This design was run with modified .lib files in place of the original ASAP7 PDK's. Gate delays, capacitances and power were changed (see the excerpt below), so these are not the results of the original ASAP7. The PDK's .lef, .gds and wire RC files are unchanged.

===== src/rtl/ls193_pkg.sv =====
// Shared opcodes, state encodings and widths for the LS193 command sequencer.
package ls193_pkg;

  localparam int Q_W   = 4;
  localparam int TMR_W = 16;

  localparam logic [1:0] OP_CLEAR = 2'b00;
  localparam logic [1:0] OP_LOAD  = 2'b01;
  localparam logic [1:0] OP_UP    = 2'b10;
  localparam logic [1:0] OP_DOWN  = 2'b11;

  typedef enum logic [2:0] {
    ST_IDLE,
    ST_CLR_ASSERT,
    ST_LOAD_ASSERT,
    ST_PULSE,
    ST_SETTLE,
    ST_CHECK
  } state_e;

  typedef enum logic [1:0] {
    PG_IDLE,
    PG_LO,
    PG_HI
  } pg_phase_e;

endpackage


===== src/rtl/ls193_pulse_gen.sv =====
// Purpose: generates N low/high pulses on the UP or DOWN counter pin, with rise/sample/done strobes.
// Latency: pin goes low the cycle after start; done strobes in the last high cycle of the final pulse.
// Backpressure: start is honoured only when idle; abort ends the run after the current high phase.
module ls193_pulse_gen
  import ls193_pkg::*;
#(
  parameter int PULSE_LO = 2,
  parameter int PULSE_HI = 2,
  parameter int N_W      = 16
) (
  input  logic           clk,
  input  logic           rst_bar,
  input  logic           start,
  input  logic           dir_down,
  input  logic [N_W-1:0] n,
  input  logic           abort,
  output logic           up,
  output logic           down,
  output logic           rise,
  output logic           sample,
  output logic           done
);

  pg_phase_e        phase, phase_n;
  logic [TMR_W-1:0] tmr, tmr_n;
  logic [N_W-1:0]   rem, rem_n;
  logic             dn_q, dn_n;
  logic             abort_q;
  logic             last_lo, last_hi;

  assign last_lo = (phase == PG_LO) && (tmr == '0);
  assign last_hi = (phase == PG_HI) && (tmr == '0);
  assign rise    = last_lo;
  assign sample  = last_lo;
  assign done    = last_hi && ((rem == '0) || abort || abort_q);

  always_comb begin
    phase_n = phase;
    tmr_n   = tmr;
    rem_n   = rem;
    dn_n    = dn_q;
    case (phase)
      PG_IDLE: begin
        if (start) begin
          phase_n = PG_LO;
          tmr_n   = TMR_W'(PULSE_LO - 1);
          rem_n   = n;
          dn_n    = dir_down;
        end
      end
      PG_LO: begin
        if (tmr == '0) begin
          phase_n = PG_HI;
          tmr_n   = TMR_W'(PULSE_HI - 1);
          rem_n   = rem - N_W'(1);
        end else begin
          tmr_n = tmr - TMR_W'(1);
        end
      end
      PG_HI: begin
        if (tmr == '0) begin
          if (done) begin
            phase_n = PG_IDLE;
          end else begin
            phase_n = PG_LO;
            tmr_n   = TMR_W'(PULSE_LO - 1);
          end
        end else begin
          tmr_n = tmr - TMR_W'(1);
        end
      end
      default: phase_n = PG_IDLE;
    endcase
  end

  always_ff @(posedge clk) begin
    if (!rst_bar) begin
      phase   <= PG_IDLE;
      tmr     <= '0;
      rem     <= '0;
      dn_q    <= 1'b0;
      abort_q <= 1'b0;
      up      <= 1'b1;
      down    <= 1'b1;
    end else begin
      phase <= phase_n;
      tmr   <= tmr_n;
      rem   <= rem_n;
      dn_q  <= dn_n;
      // abort is latched so a one-cycle request in the low phase still ends the run
      if (phase == PG_IDLE) abort_q <= 1'b0;
      else                  abort_q <= abort_q | abort;
      up   <= !((phase_n == PG_LO) && !dn_n);
      down <= !((phase_n == PG_LO) && dn_n);
    end
  end

endmodule


===== src/rtl/ls193_cmd_sequencer.sv =====
// Purpose: expands clear/load/up/down commands into timed LS193 pin activity and checks the count.
// Latency: pins move the cycle after acceptance; DONE pulses one cycle after settling.
// Backpressure: CMD_READY is high only in IDLE; commands offered while busy are dropped.
module ls193_cmd_sequencer
  import ls193_pkg::*;
#(
  parameter int PULSE_LO = 2,
  parameter int PULSE_HI = 2,
  parameter int CTRL_W   = 2,
  parameter int SETTLE   = 1,
  parameter int N_W      = 16
) (
  input  logic           CLK,
  input  logic           RST_Bar,
  input  logic           CMD_VALID,
  output logic           CMD_READY,
  input  logic [1:0]     CMD_OP,
  input  logic [N_W-1:0] CMD_ARG,
  input  logic           ABORT,
  output logic           CLR,
  output logic           LOAD_Bar,
  output logic [Q_W-1:0] DATA,
  output logic           UP,
  output logic           DOWN,
  input  logic [Q_W-1:0] Q_IN,
  input  logic           CO_Bar_IN,
  input  logic           BO_Bar_IN,
  output logic [Q_W-1:0] SHADOW,
  output logic           DONE,
  output logic           MISMATCH,
  output logic [7:0]     CARRY_CNT,
  output logic [7:0]     BORROW_CNT
);

  state_e           state, state_n;
  logic [TMR_W-1:0] tmr, tmr_n;
  logic             accept, pg_start, pg_rise, pg_sample, pg_done;
  logic             settle_go, dir_down;
  logic             clr_d, ldb_d, rdy_d, done_d;

  assign accept    = CMD_VALID && CMD_READY;
  assign pg_start  = accept && CMD_OP[1] && (CMD_ARG != '0);
  assign settle_go = (((state == ST_CLR_ASSERT) || (state == ST_LOAD_ASSERT)) && (tmr == '0))
                   || ((state == ST_PULSE) && pg_done);

  ls193_pulse_gen #(
    .PULSE_LO (PULSE_LO),
    .PULSE_HI (PULSE_HI),
    .N_W      (N_W)
  ) u_pulse_gen (
    .clk      (CLK),
    .rst_bar  (RST_Bar),
    .start    (pg_start),
    .dir_down (CMD_OP == OP_DOWN),
    .n        (CMD_ARG),
    .abort    (ABORT),
    .up       (UP),
    .down     (DOWN),
    .rise     (pg_rise),
    .sample   (pg_sample),
    .done     (pg_done)
  );

  always_ff @(posedge CLK) begin
    if (!RST_Bar) begin
      state     <= ST_IDLE;
      tmr       <= '0;
      CLR       <= 1'b0;
      LOAD_Bar  <= 1'b1;
      CMD_READY <= 1'b1;
      DONE      <= 1'b0;
    end else begin
      state     <= state_n;
      tmr       <= tmr_n;
      CLR       <= clr_d;
      LOAD_Bar  <= ldb_d;
      CMD_READY <= rdy_d;
      DONE      <= done_d;
    end
  end

  always_comb begin
    state_n = state;
    tmr_n   = tmr;
    if (settle_go) begin
      state_n = (SETTLE == 0) ? ST_CHECK : ST_SETTLE;
      tmr_n   = TMR_W'(SETTLE - 1);
    end else begin
      case (state)
        ST_IDLE: begin
          if (accept) begin
            case (CMD_OP)
              OP_CLEAR: begin
                state_n = ST_CLR_ASSERT;
                tmr_n   = TMR_W'(CTRL_W - 1);
              end
              // one extra cycle gives DATA setup before LOAD_Bar falls
              OP_LOAD: begin
                state_n = ST_LOAD_ASSERT;
                tmr_n   = TMR_W'(CTRL_W);
              end
              default: state_n = (CMD_ARG == '0) ? ST_CHECK : ST_PULSE;
            endcase
          end
        end
        ST_CLR_ASSERT, ST_LOAD_ASSERT: tmr_n = tmr - TMR_W'(1);
        ST_SETTLE: begin
          if (tmr == '0) state_n = ST_CHECK;
          else           tmr_n   = tmr - TMR_W'(1);
        end
        ST_CHECK: state_n = ST_IDLE;
        ST_PULSE: state_n = ST_PULSE;
        default:  state_n = ST_IDLE;
      endcase
    end
  end

  always_comb begin
    clr_d  = (state_n == ST_CLR_ASSERT);
    ldb_d  = !((state_n == ST_LOAD_ASSERT) && (tmr_n != TMR_W'(CTRL_W)));
    rdy_d  = (state_n == ST_IDLE);
    done_d = (state_n == ST_CHECK);
  end

  always_ff @(posedge CLK) begin
    if (!RST_Bar) begin
      DATA       <= '0;
      SHADOW     <= '0;
      MISMATCH   <= 1'b0;
      CARRY_CNT  <= '0;
      BORROW_CNT <= '0;
      dir_down   <= 1'b0;
    end else begin
      if (accept) dir_down <= (CMD_OP == OP_DOWN);
      if (accept && (CMD_OP == OP_LOAD)) DATA <= CMD_ARG[Q_W-1:0];
      if (accept && (CMD_OP == OP_CLEAR))
        SHADOW <= '0;
      else if ((state == ST_LOAD_ASSERT) && (tmr == TMR_W'(CTRL_W)))
        SHADOW <= DATA;
      else if (pg_rise)
        SHADOW <= dir_down ? SHADOW - Q_W'(1) : SHADOW + Q_W'(1);
      if (pg_sample && !dir_down && !CO_Bar_IN && (CARRY_CNT != 8'hFF))
        CARRY_CNT <= CARRY_CNT + 8'd1;
      if (pg_sample && dir_down && !BO_Bar_IN && (BORROW_CNT != 8'hFF))
        BORROW_CNT <= BORROW_CNT + 8'd1;
      if ((state == ST_CHECK) && (Q_IN != SHADOW)) MISMATCH <= 1'b1;
    end
  end

endmodule


===== config.mk =====
export PLATFORM = asap7
export DESIGN_NAME = ls193_cmd_sequencer
export DESIGN_NICKNAME = d
export VERILOG_FILES = /design/src/rtl/ls193_pkg.sv /design/src/rtl/ls193_pulse_gen.sv /design/src/rtl/ls193_cmd_sequencer.sv
export SDC_FILE = /design/constraint.sdc
export NUM_CORES = 1
export LEC_CHECK = 0
export BUFFER_PORTS_ARGS = -buffer_cell BUFx4_ASAP7_75t_R
export CAP_MARGIN = 5
export CORE_UTILIZATION = 50
export CORNER = TC
export DETAILED_ROUTE_END_ITERATION = 10
export PLACE_DENSITY_LB_ADDON = 0.12
export SYNTH_ARGS = -nofsm -noshare
export SYNTH_HDL_FRONTEND = slang
export SYNTH_SLANG_ARGS = --single-unit
export TC_NLDM_LIB_FILES = /design/modified/asap7sc7p5t_AO_RVT_TT_nldm_211120.lib /design/modified/asap7sc7p5t_INVBUF_RVT_TT_nldm_220122.lib /design/modified/asap7sc7p5t_OA_RVT_TT_nldm_211120.lib /design/modified/asap7sc7p5t_SIMPLE_RVT_TT_nldm_211120.lib /design/modified/asap7sc7p5t_SEQ_RVT_TT_nldm_220123.lib
export TNS_END_PERCENT = 30

===== constraint.sdc =====
# times in ps, capacitances in fF
create_clock -name CLK -period 640 [get_ports CLK]
set_input_delay 64 -clock CLK [delete_from_list [all_inputs] [get_ports CLK]]
set_output_delay 64 -clock CLK [all_outputs]
set_load 5 [all_outputs]

===== asap7_excerpts/config.mk =====
# From asap7/config.mk (excerpt)
# A value set with ?= is a default, which the design's own settings replace.
export DONT_USE_CELLS          = *x1p*_ASAP7* *xp*_ASAP7*
export DONT_USE_CELLS          += SDF* ICG*
export PLACE_DENSITY ?= 0.60
export MIN_ROUTING_LAYER       ?= M2
export MIN_CLK_ROUTING_LAYER   ?= M4
export MAX_ROUTING_LAYER       ?= M7

===== asap7_excerpts/tech.lef =====
# From asap7/lef/asap7_tech_1x_201209.lef (excerpt)
LAYER M2
  TYPE ROUTING ;
  DIRECTION HORIZONTAL ;
  WIDTH 0.018 ;
  PITCH 0.045 0.036 ;
END M2
LAYER M3
  TYPE ROUTING ;
  DIRECTION VERTICAL ;
  PITCH 0.036 ;
  WIDTH 0.018 ;
END M3
LAYER M4
  TYPE ROUTING ;
  DIRECTION HORIZONTAL ;
  PITCH 0.048 ;
  WIDTH 0.024 ;
END M4
LAYER M5
  TYPE ROUTING ;
  DIRECTION VERTICAL ;
  PITCH 0.048 ;
  WIDTH 0.024 ;
END M5
LAYER M6
  TYPE ROUTING ;
  DIRECTION HORIZONTAL ;
  PITCH 0.064 ;
  WIDTH 0.032 ;
END M6
LAYER M7
  TYPE ROUTING ;
  DIRECTION VERTICAL ;
  PITCH 0.064 ;
  WIDTH 0.032 ;
  TYPE ROUTING ;
  DIRECTION VERTICAL ;
END M7
# From asap7/lef/asap7sc7p5t_28_R_1x_220121a.lef (excerpt)
SITE asap7sc7p5t
  CLASS CORE ;
  SIZE 0.054 BY 0.270 ;
END asap7sc7p5t

===== asap7_excerpts/setRC.tcl =====
# From asap7/setRC.tcl (excerpt)
# Resistance in kohm and capacitance in fF, per um of wire. Final timing uses extracted values instead.
set_layer_rc -layer M2 -resistance 4.62311E-02 -capacitance 1.84542E-01
set_layer_rc -layer M3 -resistance 3.63251E-02 -capacitance 1.53955E-01
set_layer_rc -layer M4 -resistance 2.03083E-02 -capacitance 1.89434E-01
set_layer_rc -layer M5 -resistance 1.93005E-02 -capacitance 1.71593E-01
set_layer_rc -layer M6 -resistance 1.18619E-02 -capacitance 1.76146E-01
set_layer_rc -layer M7 -resistance 1.25311E-02 -capacitance 1.47030E-01
set_wire_rc -signal -resistance 3.23151E-02 -capacitance 1.73323E-01
set_wire_rc -clock -resistance 5.13971E-02 -capacitance 1.44549E-01

===== asap7_excerpts/modified/cells.lib =====
/* modified .lib (not the original values) */
/* Excerpt of the modified library that the flow read. Cells: for some kinds of gate, the type with
   the most total area after synthesis (run 1). It also covers part of the worst setup path after
   synthesis (run 1). Delay tables are given for some arcs of that path, cut to the rows and columns
   near its slews and loads. Of an arc's conditions, only those that set its delay on the path are
   kept. The other tables are samples, cut to their first index points. Units and nominal
   conditions, the same in each file, are given once. Other cells, attributes and tables are
   omitted. */
/* /design/modified/asap7sc7p5t_AO_RVT_TT_nldm_211120.lib (modified) */
library (asap7sc7p5t_AO_RVT_TT_nldm_211120) {
  delay_model : table_lookup;
  capacitive_load_unit (1,ff);
  leakage_power_unit : "1pW";
  time_unit : "1ps";
  voltage_unit : "1V";
  nom_voltage : 0.7;
  lu_table_template (delay_template_7x7_x1) {
    variable_1 : input_net_transition;
    variable_2 : total_output_net_capacitance;
  }
  cell (AO21x1_ASAP7_75t_R) {
    area : 0.08748;
    leakage_power () {
      value : 76.4398;
    }
    pin (Y) {
      direction : output;
      function : "(A1 * A2) + (B)";
      timing () {
        related_pin : "B";
        timing_sense : positive_unate;
        timing_type : combinational;
        when : "(!A1 * A2)";
        cell_fall (delay_template_7x7_x1) {
          index_1 ("20, 40, 80");
          index_2 ("0.72, 1.44, 2.88");
          values ( \
            "43.3266, 48.6615, 57.9406", \
            "50.9374, 56.4522, 65.8821", \
            "61.8622, 67.6328, 77.3587" \
          );
        }
      }
    }
    pin (A1) {
      direction : input;
      capacitance : 0.528224;
    }
    pin (A2) {
      direction : input;
      capacitance : 0.541519;
    }
    pin (B) {
      direction : input;
      capacitance : 0.5422;
    }
  }
}
/* /design/modified/asap7sc7p5t_INVBUF_RVT_TT_nldm_220122.lib (modified) */
library (asap7sc7p5t_INVBUF_RVT_TT_nldm_211120) {
  lu_table_template (delay_template_7x7_x1) {
    variable_1 : input_net_transition;
    variable_2 : total_output_net_capacitance;
  }
  cell (BUFx2_ASAP7_75t_R) {
    area : 0.0729;
    leakage_power () {
      value : 98.2267;
    }
    pin (Y) {
      direction : output;
      function : "A";
    }
    pin (A) {
      direction : input;
      capacitance : 0.432766;
    }
  }
  cell (BUFx6f_ASAP7_75t_R) {
    area : 0.1458;
    pin (Y) {
      direction : output;
      function : "A";
      timing () {
        related_pin : "A";
        timing_sense : positive_unate;
        timing_type : combinational;
        cell_fall (delay_template_7x7_x1) {
          index_1 ("20, 40");
          index_2 ("2.88, 5.76");
          values ( \
            "23.1738, 25.592", \
            "29.7283, 32.2665" \
          );
        }
      }
    }
    pin (A) {
      direction : input;
      capacitance : 0.974325;
    }
  }
  cell (INVx1_ASAP7_75t_R) {
    area : 0.04374;
    leakage_power () {
      value : 35.2996;
    }
    pin (Y) {
      direction : output;
      function : "!A";
      timing () {
        related_pin : "A";
        timing_sense : negative_unate;
        timing_type : combinational;
        cell_rise (delay_template_7x7_x1) {
          index_1 ("5, 10, 20");
          index_2 ("0.72, 1.44");
          values ( \
            "8.28858, 11.8095", \
            "10.4392, 13.9391", \
            "13.9118, 18.3223" \
          );
        }
      }
    }
    pin (A) {
      direction : input;
      capacitance : 0.607529;
    }
  }
}
/* /design/modified/asap7sc7p5t_OA_RVT_TT_nldm_211120.lib (modified) */
library (asap7sc7p5t_OA_RVT_TT_nldm_211120) {
  lu_table_template (delay_template_7x7_x1) {
    variable_1 : input_net_transition;
    variable_2 : total_output_net_capacitance;
  }
  power_lut_template (power_template_7x7_x1) {
    variable_1 : input_transition_time;
    variable_2 : total_output_net_capacitance;
  }
  cell (OA21x2_ASAP7_75t_R) {
    area : 0.10206;
    leakage_power () {
      value : 145.814;
    }
    pin (Y) {
      direction : output;
      function : "(A1 * B) + (A2 * B)";
      internal_power () {
        related_pin : "B";
        when : "(!A1 * A2)";
        rise_power (power_template_7x7_x1) {
          index_1 ("5, 10, 20");
          index_2 ("1.44, 2.88, 5.76");
          values ( \
            "0.180214, 0.188922, 0.197758", \
            "0.176372, 0.184818, 0.193879", \
            "0.17203, 0.17594, 0.185782" \
          );
        }
      }
    }
    pin (A1) {
      direction : input;
      capacitance : 0.510309;
    }
    pin (A2) {
      direction : input;
      capacitance : 0.5381;
    }
    pin (B) {
      direction : input;
      capacitance : 0.526842;
    }
  }
  cell (OAI21x1_ASAP7_75t_R) {
    area : 0.11664;
    pin (Y) {
      direction : output;
      function : "(!A1 * !A2) + (!B)";
      timing () {
        related_pin : "A2";
        timing_sense : negative_unate;
        timing_type : combinational;
        cell_rise (delay_template_7x7_x1) {
          index_1 ("20, 40");
          index_2 ("0.72, 1.44");
          values ( \
            "15.291, 18.5854", \
            "19.1926, 23.1249" \
          );
        }
      }
    }
    pin (A1) {
      direction : input;
      capacitance : 1.02341;
    }
    pin (A2) {
      direction : input;
      capacitance : 0.876297;
    }
    pin (B) {
      direction : input;
      capacitance : 1.15063;
    }
  }
}
/* /design/modified/asap7sc7p5t_SIMPLE_RVT_TT_nldm_211120.lib (modified) */
library (asap7sc7p5t_SIMPLE_RVT_TT_nldm_211120) {
  lu_table_template (delay_template_7x7_x1) {
    variable_1 : input_net_transition;
    variable_2 : total_output_net_capacitance;
  }
  power_lut_template (power_template_7x7_x1) {
    variable_1 : input_transition_time;
    variable_2 : total_output_net_capacitance;
  }
  cell (AND2x2_ASAP7_75t_R) {
    area : 0.08748;
    leakage_power () {
      value : 77.8887;
    }
    pin (Y) {
      direction : output;
      function : "(A * B)";
      internal_power () {
        related_pin : "B";
        rise_power (power_template_7x7_x1) {
          index_1 ("5, 10, 20");
          index_2 ("1.44, 2.88, 5.76");
          values ( \
            "0.30642, 0.320292, 0.334497", \
            "0.300501, 0.314221, 0.328751", \
            "0.28984, 0.297803, 0.310474" \
          );
        }
      }
    }
    pin (A) {
      direction : input;
      capacitance : 0.357661;
    }
    pin (B) {
      direction : input;
      capacitance : 0.389478;
    }
  }
  cell (AND4x1_ASAP7_75t_R) {
    area : 0.10206;
    pin (Y) {
      direction : output;
      function : "(A * B * C * D)";
      timing () {
        related_pin : "B";
        timing_sense : positive_unate;
        timing_type : combinational;
        cell_rise (delay_template_7x7_x1) {
          index_1 ("10, 20, 40, 80");
          index_2 ("0.72, 1.44");
          values ( \
            "38.6557, 44.1818", \
            "41.557, 47.0699", \
            "47.3951, 52.9728", \
            "55.9148, 61.624" \
          );
        }
      }
    }
    pin (A) {
      direction : input;
      capacitance : 0.440019;
    }
    pin (B) {
      direction : input;
      capacitance : 0.408866;
    }
    pin (C) {
      direction : input;
      capacitance : 0.406485;
    }
    pin (D) {
      direction : input;
      capacitance : 0.420156;
    }
  }
  cell (FAx1_ASAP7_75t_R) {
    area : 0.20412;
    leakage_power () {
      value : 157.02;
    }
    pin (CON) {
      direction : output;
      function : "(!A * !B) + (!A * !CI) + (!B * !CI)";
      timing () {
        related_pin : "A";
        timing_sense : negative_unate;
        timing_type : combinational;
        cell_rise (delay_template_7x7_x1) {
          index_1 ("5, 10");
          index_2 ("0.72, 1.44");
          values ( \
            "34.7784, 44.9806", \
            "37.6754, 47.9749" \
          );
        }
      }
    }
    pin (SN) {
      direction : output;
      function : "(A * B * !CI) + (A * !B * CI) + (!A * B * CI) + (!A * !B * !CI)";
    }
    pin (A) {
      direction : input;
      capacitance : 1.24233;
    }
    pin (B) {
      direction : input;
      capacitance : 1.35776;
    }
    pin (CI) {
      direction : input;
      capacitance : 1.01623;
    }
  }
  cell (NAND2x1_ASAP7_75t_R) {
    area : 0.08748;
    leakage_power () {
      value : 81.1996;
    }
    pin (Y) {
      direction : output;
      function : "(!A) + (!B)";
      timing () {
        related_pin : "A";
        timing_sense : negative_unate;
        timing_type : combinational;
        cell_rise (delay_template_7x7_x1) {
          index_1 ("5, 10, 20");
          index_2 ("0.72, 1.44, 2.88");
          values ( \
            "12.6601, 16.2764, 23.3298", \
            "14.7528, 18.4879, 25.5178", \
            "19.2159, 22.8805, 29.9975" \
          );
        }
      }
    }
    pin (A) {
      direction : input;
      capacitance : 0.980281;
    }
    pin (B) {
      direction : input;
      capacitance : 0.980428;
    }
  }
  cell (NOR2x1_ASAP7_75t_R) {
    area : 0.08748;
    leakage_power () {
      value : 82.0628;
    }
    pin (Y) {
      direction : output;
      function : "(!A * !B)";
      timing () {
        related_pin : "A";
        timing_sense : negative_unate;
        timing_type : combinational;
        cell_rise (delay_template_7x7_x1) {
          index_1 ("5, 10");
          index_2 ("0.72, 1.44, 2.88");
          values ( \
            "14.434, 18.7974, 27.3933", \
            "16.7724, 21.1703, 29.8108" \
          );
        }
      }
    }
    pin (A) {
      direction : input;
      capacitance : 0.89121;
    }
    pin (B) {
      direction : input;
      capacitance : 0.90529;
    }
  }
  cell (OR4x1_ASAP7_75t_R) {
    area : 0.10206;
    leakage_power () {
      value : 90.6034;
    }
    pin (Y) {
      direction : output;
      function : "(A) + (B) + (C) + (D)";
    }
    pin (A) {
      direction : input;
      capacitance : 0.488864;
    }
    pin (B) {
      direction : input;
      capacitance : 0.452521;
    }
    pin (C) {
      direction : input;
      capacitance : 0.449177;
    }
    pin (D) {
      direction : input;
      capacitance : 0.46513;
    }
  }
  cell (OR5x1_ASAP7_75t_R) {
    area : 0.11664;
    pin (Y) {
      direction : output;
      function : "(A) + (B) + (C) + (D) + (E)";
      timing () {
        related_pin : "C";
        timing_sense : positive_unate;
        timing_type : combinational;
        cell_fall (delay_template_7x7_x1) {
          index_1 ("5, 10, 20");
          index_2 ("0.72, 1.44");
          values ( \
            "57.2363, 63.2749", \
            "58.6952, 64.7104", \
            "61.3952, 67.4294" \
          );
        }
      }
    }
    pin (A) {
      direction : input;
      capacitance : 0.423662;
    }
    pin (B) {
      direction : input;
      capacitance : 0.385127;
    }
    pin (C) {
      direction : input;
      capacitance : 0.383765;
    }
    pin (D) {
      direction : input;
      capacitance : 0.384282;
    }
    pin (E) {
      direction : input;
      capacitance : 0.414874;
    }
  }
  cell (XNOR2x2_ASAP7_75t_R) {
    area : 0.16038;
    leakage_power () {
      value : 108.807;
    }
    pin (Y) {
      direction : output;
      function : "(A * B) + (!A * !B)";
      timing () {
        related_pin : "A";
        timing_sense : positive_unate;
        timing_type : combinational;
        when : "B";
        cell_rise (delay_template_7x7_x1) {
          index_1 ("5, 10, 20");
          index_2 ("1.44, 2.88, 5.76");
          values ( \
            "24.5785, 28.7265, 35.8499", \
            "25.8744, 30.0219, 37.1467", \
            "28.3977, 32.5314, 39.6297" \
          );
        }
      }
    }
    pin (A) {
      direction : input;
      capacitance : 0.914296;
    }
    pin (B) {
      direction : input;
      capacitance : 0.883927;
    }
  }
}
/* /design/modified/asap7sc7p5t_SEQ_RVT_TT_nldm_220123.lib (modified) */
library (asap7sc7p5t_SEQ_RVT_TT_nldm_220123) {
  lu_table_template (delay_template_7x7) {
    variable_1 : input_net_transition;
    variable_2 : total_output_net_capacitance;
  }
  power_lut_template (passive_power_template_7x1) {
    variable_1 : input_transition_time;
  }
  cell (DFFHQNx1_ASAP7_75t_R) {
    area : 0.2916;
    leakage_power () {
      value : 112.571;
    }
    pin (QN) {
      direction : output;
      function : "IQN";
      timing () {
        related_pin : "CLK";
        timing_sense : non_unate;
        timing_type : rising_edge;
        cell_rise (delay_template_7x7) {
          index_1 ("5, 10");
          index_2 ("2.88, 5.76");
          values ( \
            "108.645, 132.865", \
            "111.799, 136.015" \
          );
        }
      }
    }
    pin (CLK) {
      direction : input;
      capacitance : 0.327568;
      internal_power () {
        when : "(!D * !QN)";
        fall_power (passive_power_template_7x1) {
          index_1 ("5, 10, 20");
          values ( \
            "0.694343, 0.69019, 0.683052" \
          );
        }
      }
    }
    pin (D) {
      direction : input;
      capacitance : 0.385587;
    }
    ff (IQN,IQNN) {
      clocked_on : "CLK";
      next_state : "!D";
    }
  }
}

The following results are with the modified .lib, not the original.
Yosys cells after proc, flatten, opt, wreduce, memory -nomap -nowiden
Cells that the tools add are included.
{"block": "classes", "eq_ne": 21, "muxes": 29, "add_sub_neg": 7, "n_reduce_logical": 49, "bitwise_logic": 2}
{"op": "16-bit two-way mux", "n": 9}
{"op": "16-bit case mux with 3 select lines", "n": 2}
{"op": "16-bit zero test", "n": 4}
{"op": "16-bit case mux with 2 select lines", "n": 2}
{"op": "16-bit by 1-bit subtractor with 16-bit output (second input constant)", "n": 3}
{"op": "1-bit logical AND", "n": 21}
{"op": "8-bit by 1-bit adder with 8-bit output (second input constant)", "n": 2}
{"op": "16-bit by 2-bit == test with 1-bit output (second input constant)", "n": 1}
{"op": "16-bit by 2-bit != test with 1-bit output (second input constant)", "n": 1}
{"op": "8-bit != test (second input constant)", "n": 2}
{"op": "16-bit nonzero test", "n": 1}
{"op": "3-bit two-way mux", "n": 4}
{"op": "4-bit two-way mux", "n": 3}
{"op": "3-bit case mux with 4 select lines", "n": 1}
{"op": "3-bit by 2-bit == test with 1-bit output (second input constant)", "n": 3}
{"op": "3-bit == test (second input constant)", "n": 3}
{"op": "1-bit zero test", "n": 7}
{"op": "2-bit by 1-bit == test with 1-bit output (second input constant)", "n": 3}
{"op": "3-bit by 1-bit == test with 1-bit output (second input constant)", "n": 2}
{"op": "3-bit zero test", "n": 2}
{"op": "2-bit two-way mux", "n": 3}
{"op": "2-bit case mux with 3 select lines", "n": 1}
{"op": "3-bit case mux with 2 select lines", "n": 1}
{"op": "3-bit AND reduction", "n": 2}
{"op": "14 further kinds", "n": 25}
{"block": "word_totals", "regBits": 87, "word_cells": 127, "in_bits": 28, "out_inout_bits": 31}

Depth between registers and ports, before layout
Gate-level depths: netlist (run 1).
{"block": "logic_depth", "word_depth": 10, "ltp_mapped": 10, "ltp_nobuf": 7}

By module
Synthesis (run 1) repeated with hierarchy kept, for this count alone.
{"block": "hier_totals", "cells_unflattened": 686, "hier_area_um2": 82.275}
{"module": "ls193_cmd_sequencer", "cells_each": 376, "area_per_inst_um2": 44.382, "seq_area_each_um2": 14.288, "n_inst": 1}
{"module": "ls193_pulse_gen", "cells_each": 310, "area_per_inst_um2": 37.893, "seq_area_each_um2": 11.081, "n_inst": 1}

Worst setup path before layout (run 1)
No wires, ideal clock.
{"block": "synth_path", "path_type": "reg2reg", "from": "register tmr[5]", "to": "register LOAD_Bar", "arrival_ps": 482.3, "path_buffers": 3, "setup_ps": 38.4, "synth_period_minus_slack_ps": 520.7, "path_stages_with_launch": 11, "setup_slack_ps": 119.3, "t_required_ps": 601.6, "cell_sequence": "DFFHQNx1 > AND4x1 > BUFx3 > AND4x1 > BUFx3 > AOI21x1 > BUFx6f > AO32x1 > AO21x1 > OR5x1 > OAI21x1"}
{"block": "synth_via", "elab_chain_cells": 7, "elab_cells_between_ends": 16, "cone_classes": "1 x add/sub; 2 x eq/ne; 8 x mux; 5 x reduce/logical"}
{"element": "from (decl)", "line": "ls193_cmd_sequencer.sv:36", "text": "logic [TMR_W-1:0] tmr, tmr_n;"}
{"element": "from (signal assigned)", "line": "ls193_cmd_sequencer.sv:74", "text": "tmr <= tmr_n;"}
{"element": "16-bit by 1-bit subtractor with 16-bit output, or another cell as far along", "line": "ls193_cmd_sequencer.sv:106, ls193_cmd_sequencer.sv:109"}
{"element": "16-bit two-way mux, or another cell as far along", "line": "ls193_cmd_sequencer.sv:108", "text": "if (tmr == '0) state_n = ST_CHECK;"}
{"element": "16-bit case mux with 3 select lines, or another cell as far along", "line": "ls193_cmd_sequencer.sv:89", "text": "case (state)"}
{"element": "16-bit two-way mux / 3-bit two-way mux (equally long branches)", "line": "ls193_cmd_sequencer.sv:85", "text": "if (settle_go) begin"}
{"element": "16-bit by 2-bit != test with 1-bit output / 3-bit by 2-bit == test with 1-bit output (equally long branches)", "line": "ls193_cmd_sequencer.sv:120", "text": "ldb_d = !((state_n == ST_LOAD_ASSERT) && (tmr_n != TMR_W'(CTRL_W)));"}
{"element": "1-bit logical AND (*)", "line": "ls193_cmd_sequencer.sv:120"}
{"element": "1-bit zero test (*)", "line": "ls193_cmd_sequencer.sv:120"}
{"element": "to (signal assigned)", "line": "ls193_cmd_sequencer.sv:76", "text": "LOAD_Bar <= ldb_d;"}
{"element": "to (decl)", "line": "ls193_cmd_sequencer.sv:21", "text": "output logic LOAD_Bar,"}
Mark *: on every way between the ends. The rest lies on a longest branch, timed or not.
A chain may end at the register's enable or synchronous reset.

Final worst setup path (run 1)
Ends and elaborated chain as after synthesis.

Cells and area after synthesis (run 1), for the excerpt's cell types
{"cell": "DFFHQNx1", "n": 87, "total_area_um2": 25.369}
{"cell": "AND2x2", "n": 58, "total_area_um2": 5.074}
{"cell": "OA21x2", "n": 41, "total_area_um2": 4.184}
{"cell": "BUFx2", "n": 51, "total_area_um2": 3.718}
{"cell": "AND4x1", "n": 36, "total_area_um2": 3.674}
{"cell": "NAND2x1", "n": 41, "total_area_um2": 3.587}
{"cell": "INVx1", "n": 67, "total_area_um2": 2.931}
{"cell": "XNOR2x2", "n": 16, "total_area_um2": 2.566}
{"cell": "AO21x1", "n": 29, "total_area_um2": 2.537}
{"cell": "NOR2x1", "n": 24, "total_area_um2": 2.100}
{"cell": "OR4x1", "n": 14, "total_area_um2": 1.429}
{"cell": "OAI21x1", "n": 9, "total_area_um2": 1.050}
{"cell": "OR5x1", "n": 3, "total_area_um2": 0.350}
{"cell": "FAx1", "n": 1, "total_area_um2": 0.204}
{"cell": "BUFx6f", "n": 1, "total_area_um2": 0.146}
{"cell": "types not in the excerpt (20)", "n": 168, "total_area_um2": 18.487}
{"cell": "total", "n": 646, "total_area_um2": 77.405}

Cell delays on the worst setup path before layout (run 1)
No wires, ideal clock.
{"block": "synth_launch", "path_type": "reg2reg", "launch_clock_arrival_ps": 0.0}
{"cell": "DFFHQNx1", "arc": "CLK to QN", "edges": "rise to rise", "input_slew_ps": 0.0, "fanout": 6, "load_cap_fF": 3.30, "cell_delay_ps": 109.0}
{"cell": "AND4x1", "arc": "B to Y", "edges": "rise to rise", "input_slew_ps": 73.9, "fanout": 1, "load_cap_fF": 0.51, "cell_delay_ps": 53.0}
{"cell": "BUFx3", "arc": "A to Y", "edges": "rise to rise", "input_slew_ps": 18.6, "fanout": 8, "load_cap_fF": 3.80, "cell_delay_ps": 25.8}
{"cell": "AND4x1", "arc": "B to Y", "edges": "rise to rise", "input_slew_ps": 17.0, "fanout": 1, "load_cap_fF": 0.51, "cell_delay_ps": 39.1}
{"cell": "BUFx3", "arc": "A to Y", "edges": "rise to rise", "input_slew_ps": 17.5, "fanout": 6, "load_cap_fF": 4.04, "cell_delay_ps": 25.8}
{"cell": "AOI21x1", "arc": "A1 to Y", "edges": "rise to fall", "input_slew_ps": 17.7, "fanout": 2, "load_cap_fF": 1.47, "cell_delay_ps": 25.0}
{"cell": "BUFx6f", "arc": "A to Y", "edges": "fall to fall", "input_slew_ps": 38.9, "fanout": 10, "load_cap_fF": 5.49, "cell_delay_ps": 31.7}
{"cell": "AO32x1", "arc": "B1 to Y", "edges": "fall to fall", "input_slew_ps": 13.1, "fanout": 2, "load_cap_fF": 0.93, "cell_delay_ps": 55.4}
{"cell": "AO21x1", "arc": "B to Y", "edges": "fall to fall", "input_slew_ps": 23.5, "fanout": 1, "load_cap_fF": 0.38, "cell_delay_ps": 42.2}
{"cell": "OR5x1", "arc": "C to Y", "edges": "fall to fall", "input_slew_ps": 14.0, "fanout": 1, "load_cap_fF": 0.88, "cell_delay_ps": 61.1}
{"cell": "OAI21x1", "arc": "A2 to Y", "edges": "fall to rise", "input_slew_ps": 23.1, "fanout": 1, "load_cap_fF": 0.39, "cell_delay_ps": 14.3}
{"block": "synth_path_end", "arrival_ps": 482.3, "t_required_ps": 601.6, "setup_slack_ps": 119.3}

The following results are with the modified .lib, not the original.
==> results of run 1 <==
cell usage in the layout, fill, tap and decap left out, types with 9 or more instances in the layout:
cell type,instances
OR4x1,14
OR2x2,11
AO21x1,29
OR3x1,16
AND4x1,36
OAI21x1,9
AND2x2,58
OA21x2,41
BUFx3,11
OA211x2,17
BUFx4,67
AND3x1,52
DFFHQNx1,87
AOI21x1,21
XNOR2x2,16
INVx1,67
NOR2x1,24
NAND2x1,41
power breakdown:
part / leakage (nW) / switching [mW] / total, mW / internal [mW]
logic: 40.4 / 0.278 / 0.694 / 0.416
registers: 9.42 / 0.0360 / 0.312 / 0.275
clock network: 1.77 / 0.0449 / 0.119 / 0.0743
total: 51.6 / 0.359 / 1.12 / 0.766
through the flow:
| step | cell area [um^2] | setup slack [ps] |
|---|---|---|
| floorplan | 77.4 | 119 |
| global placement | 82.6 | 70.8 |
| detailed placement | 82.6 | 63.2 |
| CTS | 84.5 | 69.0 |
| global route | 84.5 | 47.0 |
| finish | 84.5 | 60.1 |
worst max-delay path, delay by kind of cell (launching register included):
family / cells / cell delay [ps]
simple gates: 3 / 233
compound gates: 4 / 155
flops: 1 / 128
buf+inv: 1 / 41
per-layer routing:
metal,up-vias,GRT usage,part of all wire
M1,2273,-,-
M2,3051,0.218,0.42
M3,336,0.169,0.46
M4,51,0.0236,0.089
M5,0,0.0287,0.032
M6,0,0,0
M7,-,0,0
worst max-delay path by stage:
stage | from | end | slack (ps)
3_5_place_dp | tmr[5]$_SDFF_PN0_ | LOAD_Bar$_SDFF_PN1_ | 63
5_1_grt | tmr[5]$_SDFF_PN0_ | LOAD_Bar$_SDFF_PN1_ | 47
4_1_cts | tmr[5]$_SDFF_PN0_ | LOAD_Bar$_SDFF_PN1_ | 69
2_1_floorplan | tmr[5]$_SDFF_PN0_ | LOAD_Bar$_SDFF_PN1_ | 119
3_3_place_gp | tmr[5]$_SDFF_PN0_ | LOAD_Bar$_SDFF_PN1_ | 71
6_report | tmr[5]$_SDFF_PN0_ | LOAD_Bar$_SDFF_PN1_ | 60
layout make-up:
class / count / area (um^2)
Tap cell: 90 / 2.62
Inverter: 67 / 2.93
Clock buffer: 12 / 1.71
Sequential cell: 87 / 25.4
Fill cell: 781 / 65.7
Clock inverter: 3 / 0.204
Timing Repair Buffer: 69 / 6.88
Multi-Input combinational cell: 435 / 44.8
sequential cells by signal (all words and copies together) (netlist names), 2 cells and up:
register,count
tmr,16
DATA,4
CARRY_CNT,8
state,3
u_pulse_gen.tmr,16
BORROW_CNT,8
SHADOW,4
u_pulse_gen.rem,16
u_pulse_gen.phase,2
Yosys cell counts, drive strengths merged, types with 11 or more instances:
library cell	number	area, um^2
BUF	57	4.30
AOI21	21	2.45
DFFHQN	87	25.4
INV	67	2.93
OA211	17	1.98
OR3	16	1.40
AND3	52	4.55
XNOR2	16	2.57
OR2	11	0.962
NOR2	24	2.10
NAND2	41	3.59
AND4	36	3.67
AO21	29	2.54
OR4	14	1.43
OA21	41	4.18
AND2	58	5.07
logic make-up after synthesis:
family	Yosys count	synth area share
DFF	87	0.328
buffers and inverters	124	0.0934
AOI/OAI and AO/OA	149	0.220
adders and majority gates	2	0.00433
xor gates and xnor gates	18	0.0373
and+or+nand+nor	266	0.317
==> results by group, run 1 <==
GRT
  • Vias in the first global route: 5162
  • Total grt overflow: 0
  • GRT Total Usage: 0.0899
  • Maximum number of pins on one net before global-route repair: 47
  • First-pass GRT wire length: 2440 um

Clock network
  • Post-CTS Setup Bufs: 0
  • Skew-Pair Late Insertion Delay: 69 ps
  • H-tree depth: 3
  • Cts hold-fix bufs: 0
  • CTS tree: built
  • TritonCTS Buffers: 9
  • Clk sinks: 87
  • Clock tree buffer depth: 2
  • Clock-pin slew on the worst setup and hold paths: 25 ps
  • CTS root buf: BUFx4
  • Post_cts resized: 0

Worst setup path
  • Critical path arrival: 630 ps
  • Req. time, crit path: 690 ps
  • Crit-path max FO: 10
  • Reg2Reg Depth: 8
  • Cell chain of the critical path: AND4x1 -> AND4x1 -> AOI21x1 -> BUFx3 -> AO221x1 -> AO21x1 -> OR5x1 -> OAI21x1
  • RR Startpoint: tmr[5]$_SDFF_PN0_
  • Crit path max-delay cell type: DFFHQNx1
  • Critical Path Max Stage Delay: 128 ps
  • Setup CP Type: reg2reg
  • Critical Path End Type: flop
  • Reg2Reg Setup Slack: 60 ps
  • CP most frequent cell: AND4x1
  • R2R Path End: LOAD_Bar$_SDFF_PN1_
  • Critical path launch point type: flop

Final layout
  • Area Overhead vs Synth: 9.19%
  • Nets: 698
  • Ant. Diodes: 0
  • Final cell count without fillers: 763
  • Final core occ: 0.563
  • Share of cells above drive strength 1: 0.349

Die
  • Initial Util: 0.515
  • Core Box Area: 150 um^2
  • Die Y: 14.4 um
  • Die ar.: 209 um^2
  • Site row count: 45
  • I/O pins: 59
  • Die Wd: 14.4 um

Power
  • Power Dens Cells: 13300 nW/um^2
  • Power Total: 1.12 mW
  • Worst VDD drop: 3.89 mV
  • Pleak: 51.6 nW

Placed design
  • Count of input and output buffers: 58
  • Placed Instances: 748
  • GP Congestion: 0.547
  • Post-DP HPWL: 1150 um

Hold path
  • Worst hold path type: in2reg
  • Hold path startpoint: CMD_ARG[3]
  • Hold depth: 2
  • Hold Path Sink: DATA[3]$_SDFFE_PN0P_

Drt
  • Total wire length: 1550 um
  • M3 wire len: 711 um
  • DRT iter0 DRCs: 89
  • DR WL M4: 138 um
  • Vias per inst: 7.48
  • Antenna viol nets, final: 0
  • Routed length per instance: 2.03 um
  • 1st-pass router iterations: 4
  • Total number of vias: 5711
  • Final routed DRC violation total: 0
  • M2 wire length: 646 um

Timing
  • Setup-failing EPs final: 0
  • RSZ-0062 raised after global routing: no
  • Max Clock Skew: 4.58 ps
  • Final-report max-slew violation count: 0
  • Setup TNS: 0 ps
  • Slew at the pin closest to its max-slew limit: 137 ps
  • Max_slew headroom: 0.571
  • Final period util: 0.906
  • Final Hold Viols: 0
  • Minimum clock period: 580 ps
  • Hold_ws: 26.4 ps
  • Max Freq: 1720 MHz

Synth
  • Ys async rst share: 0
  • Synth cell types: 35
  • Post-Syn Area: 77.4 um^2
  • Post-synth net total: 675
  • Ys Warns: 1
  • Primary FF master, synth: DFFHQNx1
  • Yosys reg bits: 87
  • Sequential element share of the synthesized area: 0.328
  • Post-Syn Instances: 646
  • Avg Cell Area, Syn: 0.120 um^2

Status
  • Status: completed

Job
  • MaxCap Viol Count: 0
No activity file was read; power rests on OpenSTA's default activity.
==> run 2: changes to the inputs <==
--- a/config.mk
+++ b/config.mk
@@ -5,8 +5,8 @@
 export SDC_FILE = /design/constraint.sdc
 export NUM_CORES = 1
 export LEC_CHECK = 0
-export BUFFER_PORTS_ARGS = -buffer_cell BUFx4_ASAP7_75t_R
-export CAP_MARGIN = 5
+export BUFFER_PORTS_ARGS = -buffer_cell BUFx2_ASAP7_75t_R
+export CAP_MARGIN = 20
 export CORE_UTILIZATION = 50
 export CORNER = TC
 export DETAILED_ROUTE_END_ITERATION = 10
==> constraint.sdc (replaced) <==
# times in ps, capacitances in fF
create_clock -name CLK -period 595 [get_ports CLK]
set_input_delay 59.5 -clock CLK [delete_from_list [all_inputs] [get_ports CLK]]
set_output_delay 59.5 -clock CLK [all_outputs]
set_load 5 [all_outputs]
The following results are with the modified .lib, not the original.
==> results by group, run 2 (synthesis results as in run 1) <==
Die
  • Die ar.: 209 um^2 (unchanged)
  • Die Wd: 14.4 um (unchanged)
  • Site row count: 45 (unchanged)
  • I/O pins: 59 (unchanged)
  • Die Y: 14.4 um (unchanged)
  • Core Box Area: 150 um^2 (unchanged)
  • Initial Util: 0.515 (unchanged)

Clock network
  • Post-CTS Setup Bufs: 0 (unchanged)
  • H-tree depth: 3 (unchanged)
  • CTS root buf: BUFx4 (unchanged)
  • Clock-pin slew on the worst setup and hold paths: 26 ps (was 25 ps)
  • Skew-Pair Late Insertion Delay: 69 ps (about the same)
  • Clock tree buffer depth: 2 (unchanged)
  • Post_cts resized: 0 (unchanged)
  • TritonCTS Buffers: 9 (unchanged)
  • Clk sinks: 87 (unchanged)
  • CTS tree: built (unchanged)
  • Cts hold-fix bufs: 0 (unchanged)

Worst setup path
  • Critical path arrival: 597 ps (was 630 ps)
  • Critical path launch point type: flop (unchanged)
  • Setup CP Type: reg2reg (unchanged)
  • RR Startpoint: tmr[8]$_SDFF_PN0_ (was tmr[5]$_SDFF_PN0_)
  • CP startpoint: tmr[8]$_SDFF_PN0_ (was tmr[5]$_SDFF_PN0_)
  • Crit-path max FO: 10 (unchanged)
  • Cell chain of the critical path: AND4x1 -> AND4x1 -> AOI21x1 -> BUFx3 -> AO21x1 -> AO22x1 -> OR5x1 -> OAI21x1 (was AND4x1 -> AND4x1 -> AOI21x1 -> BUFx3 -> AO221x1 -> AO21x1 -> OR5x1 -> OAI21x1)
  • Crit path max-delay cell type: DFFHQNx1 (unchanged)
  • Number of cells on the critical path: 8 (unchanged)
  • Req. time, crit path: 644 ps (was 690 ps)
  • Critical Path End Type: flop (unchanged)
  • Critical Path Max Stage Delay: 124 ps (was 128 ps)
  • Reg2Reg Depth: 8 (unchanged)
  • CP most frequent cell: AND4x1 (unchanged)
  • CP Buf/Inv Count: 1 (unchanged)
  • CP top delay family: simple AND/OR/NAND/NOR gates (unchanged)

Timing
  • Setup TNS: 0 ps (unchanged)
  • Final-report max-slew violation count: 0 (unchanged)
  • Minimum clock period: 548 ps (was 580 ps)
  • Slew at the pin closest to its max-slew limit: 164 ps (was 137 ps)
  • Max Clock Skew: 5.04 ps (was 4.58 ps)
  • Max_slew headroom: 0.486 (was 0.571)
  • Setup-failing EPs final: 0 (unchanged)
  • Max Freq: 1820 MHz (was 1720 MHz)
  • Final Hold Viols: 0 (unchanged)
  • Worst setup margin: 46.8 ps (was 60.1 ps)
  • RSZ-0062 raised after global routing: no (unchanged)
  • Final period util: 0.921 (was 0.906)

Hold path
  • Hold path startpoint: CMD_ARG[3] (unchanged)
  • Hold depth: 2 (unchanged)
  • Worst hold path type: in2reg (unchanged)

Drt
  • DR WL M4: 124 um (was 138 um)
  • M3 wire len: 733 um (was 711 um)
  • Total number of vias: 5767 (was 5711)
  • 1st-pass router iterations: 4 (unchanged)
  • M2 wire length: 646 um (unchanged)
  • Total wire length: 1550 um (about the same)
  • Final routed DRC violation total: 0 (unchanged)
  • Vias per inst: 7.50 (was 7.48)
  • Routed length per instance: 2.02 um (was 2.03 um)
  • DRT iter0 DRCs: 107 (was 89)
  • Antenna viol nets, final: 0 (unchanged)

GRT
  • Maximum number of pins on one net before global-route repair: 47 (unchanged)
  • First-pass GRT wire length: 2520 um (was 2440 um)
  • Total grt overflow: 0 (unchanged)
  • Vias in the first global route: 5307 (was 5162)
  • GRT Total Usage: 0.0918 (was 0.0899)

Final layout
  • Nets: 703 (was 698)
  • Final core occ: 0.557 (was 0.563)
  • Ant. Diodes: 0 (unchanged)
  • Area Overhead vs Synth: 8.02% (was 9.19%)
  • Most frequent cells in the layout: DFFHQNx1, INVx1, AND2x2, BUFx2, AND3x1 (was DFFHQNx1, INVx1, BUFx4)
  • Share of cells above drive strength 1: 0.355 (was 0.349)
  • Commonest non-fill, non-tap cell in the layout: DFFHQNx1 (unchanged)
  • Area of the multi-input gates: 44.8 um^2 (unchanged)
  • Final instance area: 83.6 um^2 (was 84.5 um^2)
  • Storage cell area: 25.4 um^2 (unchanged)
  • Filler instances: 818 (was 781)
  • Top Registers: tmr: 16 flops, u_pulse_gen.rem: 16 flops, u_pulse_gen.tmr: 16 flops (unchanged)

Placed design
  • Count of input and output buffers: 58 (unchanged)
  • GP Congestion: 0.549 (was 0.547)
  • Post-Place Cell Area: 81.4 um^2 (was 82.6 um^2)
  • Dpl ws: 45.3 ps (was 63.2 ps)
  • Post-DP HPWL: 1150 um (about the same)

Power
  • Power Dens Cells: 14700 nW/um^2 (was 13300 nW/um^2)
  • Power Total: 1.23 mW (was 1.12 mW)
  • Worst VDD drop: 4.08 mV (was 3.89 mV)
  • Pleak: 49.4 nW (was 51.6 nW)

Status
  • Status: completed (unchanged)

Job
  • MaxCap Viol Count: 0 (unchanged)
## run 2: changes by cell type in the layout (fill, tap and decap cells not counted)
cell | before | now
BUFx4 | 67 | 9
BUFx3 | 11 | 16
BUFx24 | 1 | 2
INVx4 | 1 | 0
BUFx10 | 0 | 1
BUFx8 | 2 | 0
INVx3 | 0 | 2
BUFx2 | 0 | 58
## run 2: worst reg2reg max path, stage by stage (launching register included)
cell and delay [ps]:
DFFHQNx1 124, AND4x1 68, AND4x1 78, AOI21x1 40, BUFx3 40, AO21x1 48, AO22x1 50, OR5x1 67
OAI21x1 16
## run 2: stage by stage
stage / instances / hold slack, ps
4_1_cts: 769 / 14.1
2_1_floorplan: 646 / 79.8
6_report: 769 / 16.3
3_3_place_gp: 753 / 96.6
3_5_place_dp: 753 / 97.1
5_1_grt: 769 / 11.4
## run 2: report_power, final
group,switching [mW],internal (mW),total [mW]
clock network,0.0506,0.0983,0.149
logic,0.303,0.447,0.750
registers,0.0367,0.296,0.333
## run 2: worst paths after layout
kind	to	slack [ps]
setup / recovery	LOAD_Bar$_SDFF_PN1_	47
hold reg to reg	MISMATCH$_SDFFE_PN0P_	104
setup reg to reg	LOAD_Bar$_SDFF_PN1_	47
hold / removal	DATA[3]$_SDFFE_PN0P_	16
## run 2: final cells by class
type | count | area share
clock inverter | 4 | 0.00314
multi-input combinational | 435 | 0.536
sequential | 87 | 0.303
timing repair buffer | 74 | 0.0673
inverter | 67 | 0.0350
clock buffer | 12 | 0.0239
tap | 90 | 0.0314
## run 2: metal layers
metal	share of wire	GRT usage
M2	0.42	0.220
M3	0.47	0.178
M4	0.080	0.0200
M5	0.031	0.0291
M6	0	0
M7	0	0
==> run 3: changes to the inputs <==
--- a/config.mk
+++ b/config.mk
@@ -7,6 +7,7 @@
 export LEC_CHECK = 0
 export BUFFER_PORTS_ARGS = -buffer_cell BUFx2_ASAP7_75t_R
 export CAP_MARGIN = 20
+export CORE_ASPECT_RATIO = 1.2
 export CORE_UTILIZATION = 50
 export CORNER = TC
 export DETAILED_ROUTE_END_ITERATION = 10
The following results are with the modified .lib, not the original.
==> results by group, run 3 (synthesis results as in run 1) <==
Final layout
  • Final instance area: 83.4 um^2 (was 83.6 um^2)
  • Most frequent cells in the layout: DFFHQNx1, INVx1, AND2x2, BUFx2, AND3x1 (unchanged)
  • Share of cells above drive strength 1: 0.354 (was 0.355)
  • Nets: 702 (was 703)
  • Commonest non-fill, non-tap cell in the layout: DFFHQNx1 (unchanged)
  • Area Overhead vs Synth: 7.78% (was 8.02%)
  • Filler instances: 858 (was 818)
  • Ant. Diodes: 0 (unchanged)
  • Top Registers: tmr: 16 flops, u_pulse_gen.rem: 16 flops, u_pulse_gen.tmr: 16 flops (unchanged)

Timing
  • Slew at the pin closest to its max-slew limit: 155 ps (was 164 ps)
  • RSZ-0062 raised after global routing: no (unchanged)
  • Final period util: 0.927 (was 0.921)
  • Setup-failing EPs final: 0 (unchanged)
  • Setup TNS: 0 ps (unchanged)
  • Minimum clock period: 551 ps (was 548 ps)
  • Max_slew headroom: 0.517 (was 0.486)
  • Final Hold Viols: 0 (unchanged)
  • Final-report max-slew violation count: 0 (unchanged)
  • Hold_ws: 16.8 ps (was 16.3 ps)
  • Max Clock Skew: 3.87 ps (was 5.04 ps)
  • Max Freq: 1810 MHz (was 1820 MHz)

Job
  • MaxCap Viol Count: 0 (unchanged)

Power
  • Worst VDD drop: 5.27 mV (was 4.08 mV)
  • Pleak: 48.8 nW (was 49.4 nW)
  • Power Dens Cells: 14400 nW/um^2 (was 14700 nW/um^2)
  • Power Total: 1.20 mW (was 1.23 mW)

Drt
  • Routed length per instance: 2.00 um (was 2.02 um)
  • 1st-pass router iterations: 2 (was 4)
  • Antenna viol nets, final: 0 (unchanged)
  • DR WL M4: 121 um (was 124 um)
  • DRT iter0 DRCs: 114 (was 107)
  • M3 wire len: 786 um (was 733 um)
  • Total number of vias: 5697 (was 5767)
  • Vias per inst: 7.32 (was 7.50)
  • Final routed DRC violation total: 0 (unchanged)
  • Total wire length: 1560 um (was 1550 um)
  • M2 wire length: 606 um (was 646 um)

Worst setup path
  • Cell chain of the critical path: AND4x1 -> AND4x1 -> AOI21x1 -> AO32x1 -> AO21x1 -> OR5x1 -> OAI21x1 (was AND4x1 -> AND4x1 -> AOI21x1 -> BUFx3 -> AO21x1 -> AO22x1 -> OR5x1 -> OAI21x1)
  • Reg2Reg Depth: 7 (was 8)
  • R2R Path End: LOAD_Bar$_SDFF_PN1_ (unchanged)
  • Crit path max-delay cell type: DFFHQNx1 (unchanged)
  • Critical Path Max Stage Delay: 123 ps (was 124 ps)
  • Critical path arrival: 602 ps (was 597 ps)
  • RR Startpoint: tmr[8]$_SDFF_PN0_ (unchanged)
  • CP Buf/Inv Count: 0 (was 1)
  • Critical Path End Type: flop (unchanged)
  • Setup CP Type: reg2reg (unchanged)
  • Reg2Reg Setup Slack: 44 ps (was 47 ps)
  • CP top delay family: compound AO/OA/AOI/OAI gates (was simple AND/OR/NAND/NOR gates)
  • Crit-path max FO: 11 (was 10)
  • Req. time, crit path: 645 ps (was 644 ps)
  • Critical path launch point type: flop (unchanged)
  • CP most frequent cell: AND4x1 (unchanged)

Hold path
  • Hold path startpoint: CMD_ARG[0] (was CMD_ARG[3])
  • Worst hold path type: in2reg (unchanged)
  • Hold depth: 2 (unchanged)
  • Hold Path Sink: DATA[0]$_SDFFE_PN0P_ (was DATA[3]$_SDFFE_PN0P_)

Placed design
  • Post-Place Cell Area: 81.6 um^2 (was 81.4 um^2)
  • GP Congestion: 0.534 (was 0.549)
  • Count of input and output buffers: 58 (unchanged)
  • Post-DP HPWL: 1190 um (was 1150 um)

GRT
  • First-pass GRT wire length: 2500 um (was 2520 um)
  • Vias in the first global route: 5352 (was 5307)
  • Total grt overflow: 0 (unchanged)
  • Maximum number of pins on one net before global-route repair: 47 (unchanged)
  • GRT Total Usage: 0.0928 (was 0.0918)

Die
  • Core Box Area: 152 um^2 (was 150 um^2)
  • Die Y: 15.6 um (was 14.4 um)
  • Die Wd: 13.4 um (was 14.4 um)
  • I/O pins: 59 (unchanged)
  • Die ar.: 209 um^2 (about the same)
  • Site row count: 50 (was 45)
  • Initial Util: 0.508 (was 0.515)

Clock network
  • Clock-pin slew on the worst setup and hold paths: 24 ps (was 26 ps)
  • Cts hold-fix bufs: 0 (unchanged)
  • CTS root buf: BUFx4 (unchanged)
  • Post_cts resized: 0 (unchanged)
  • TritonCTS Buffers: 9 (unchanged)
  • Post-CTS Setup Bufs: 0 (unchanged)
  • CTS tree: built (unchanged)
  • H-tree depth: 3 (unchanged)
  • Clock tree buffer depth: 2 (unchanged)
  • Skew-Pair Late Insertion Delay: 69 ps (about the same)
  • Clk sinks: 87 (unchanged)

Status
  • Status: completed (unchanged)
==> run 3: area by class of cell <==
| class | count | area, um^2 | share of cell area |
|---|---|---|---|
| clock inverters | 3 | 0.219 | 0.00262 |
| clock buffers | 13 | 1.65 | 0.0197 |
| inverters | 67 | 2.93 | 0.0351 |
| multi-input cells | 435 | 44.8 | 0.537 |
| repair buffers | 73 | 5.54 | 0.0664 |
| flip-flops and latches | 87 | 25.4 | 0.304 |
| well taps | 100 | 2.92 | 0.0350 |
==> run 3: worst register-to-register path: cells and delay by family, from the launching register on <==
family,cells,stage delay [ps]
flops,1,123
simple gates,3,185
compound gates,4,225
==> run 3: through the flow <==
step                      utilization  setup slack (ps)  std cells
after CTS                       0.548              48.5        778
after detailed placement        0.535              42.4        762
after floorplan                     -              74.3        646
final                           0.548              43.7        778
after global placement          0.535              51.7        762
after global routing            0.548              24.6        778
==> run 3: routing by layer <==
metal,GRT usage,share of wire,vias to the layer above
M7,0,0,-
M6,0,0,0
M5,0.0258,0.029,0
M4,0.0296,0.078,44
M3,0.193,0.50,282
M2,0.203,0.39,3089
M1,-,-,2282
==> run 3: how the worst max path moves through the flow <==
stage | startpoint | slack [ps] | cells past startpoint | end
3_3_place_gp | tmr[8]$_SDFF_PN0_ | 52 | 7 | LOAD_Bar$_SDFF_PN1_
2_1_floorplan | tmr[5]$_SDFF_PN0_ | 74 | 10 | LOAD_Bar$_SDFF_PN1_
5_1_grt | state[1]$_SDFF_PN0_ | 25 | 7 | LOAD_Bar$_SDFF_PN1_
3_5_place_dp | tmr[8]$_SDFF_PN0_ | 42 | 7 | LOAD_Bar$_SDFF_PN1_
6_report | tmr[8]$_SDFF_PN0_ | 44 | 7 | LOAD_Bar$_SDFF_PN1_
4_1_cts | state[1]$_SDFF_PN0_ | 48 | 7 | LOAD_Bar$_SDFF_PN1_
==> run 3: report_power, final <==
group	total [mW]	switching [mW]	leakage [nW]	internal (mW)
clock	0.123	0.0483	1.67	0.0744
sequential	0.335	0.0383	9.42	0.296
combinational	0.746	0.301	37.7	0.445
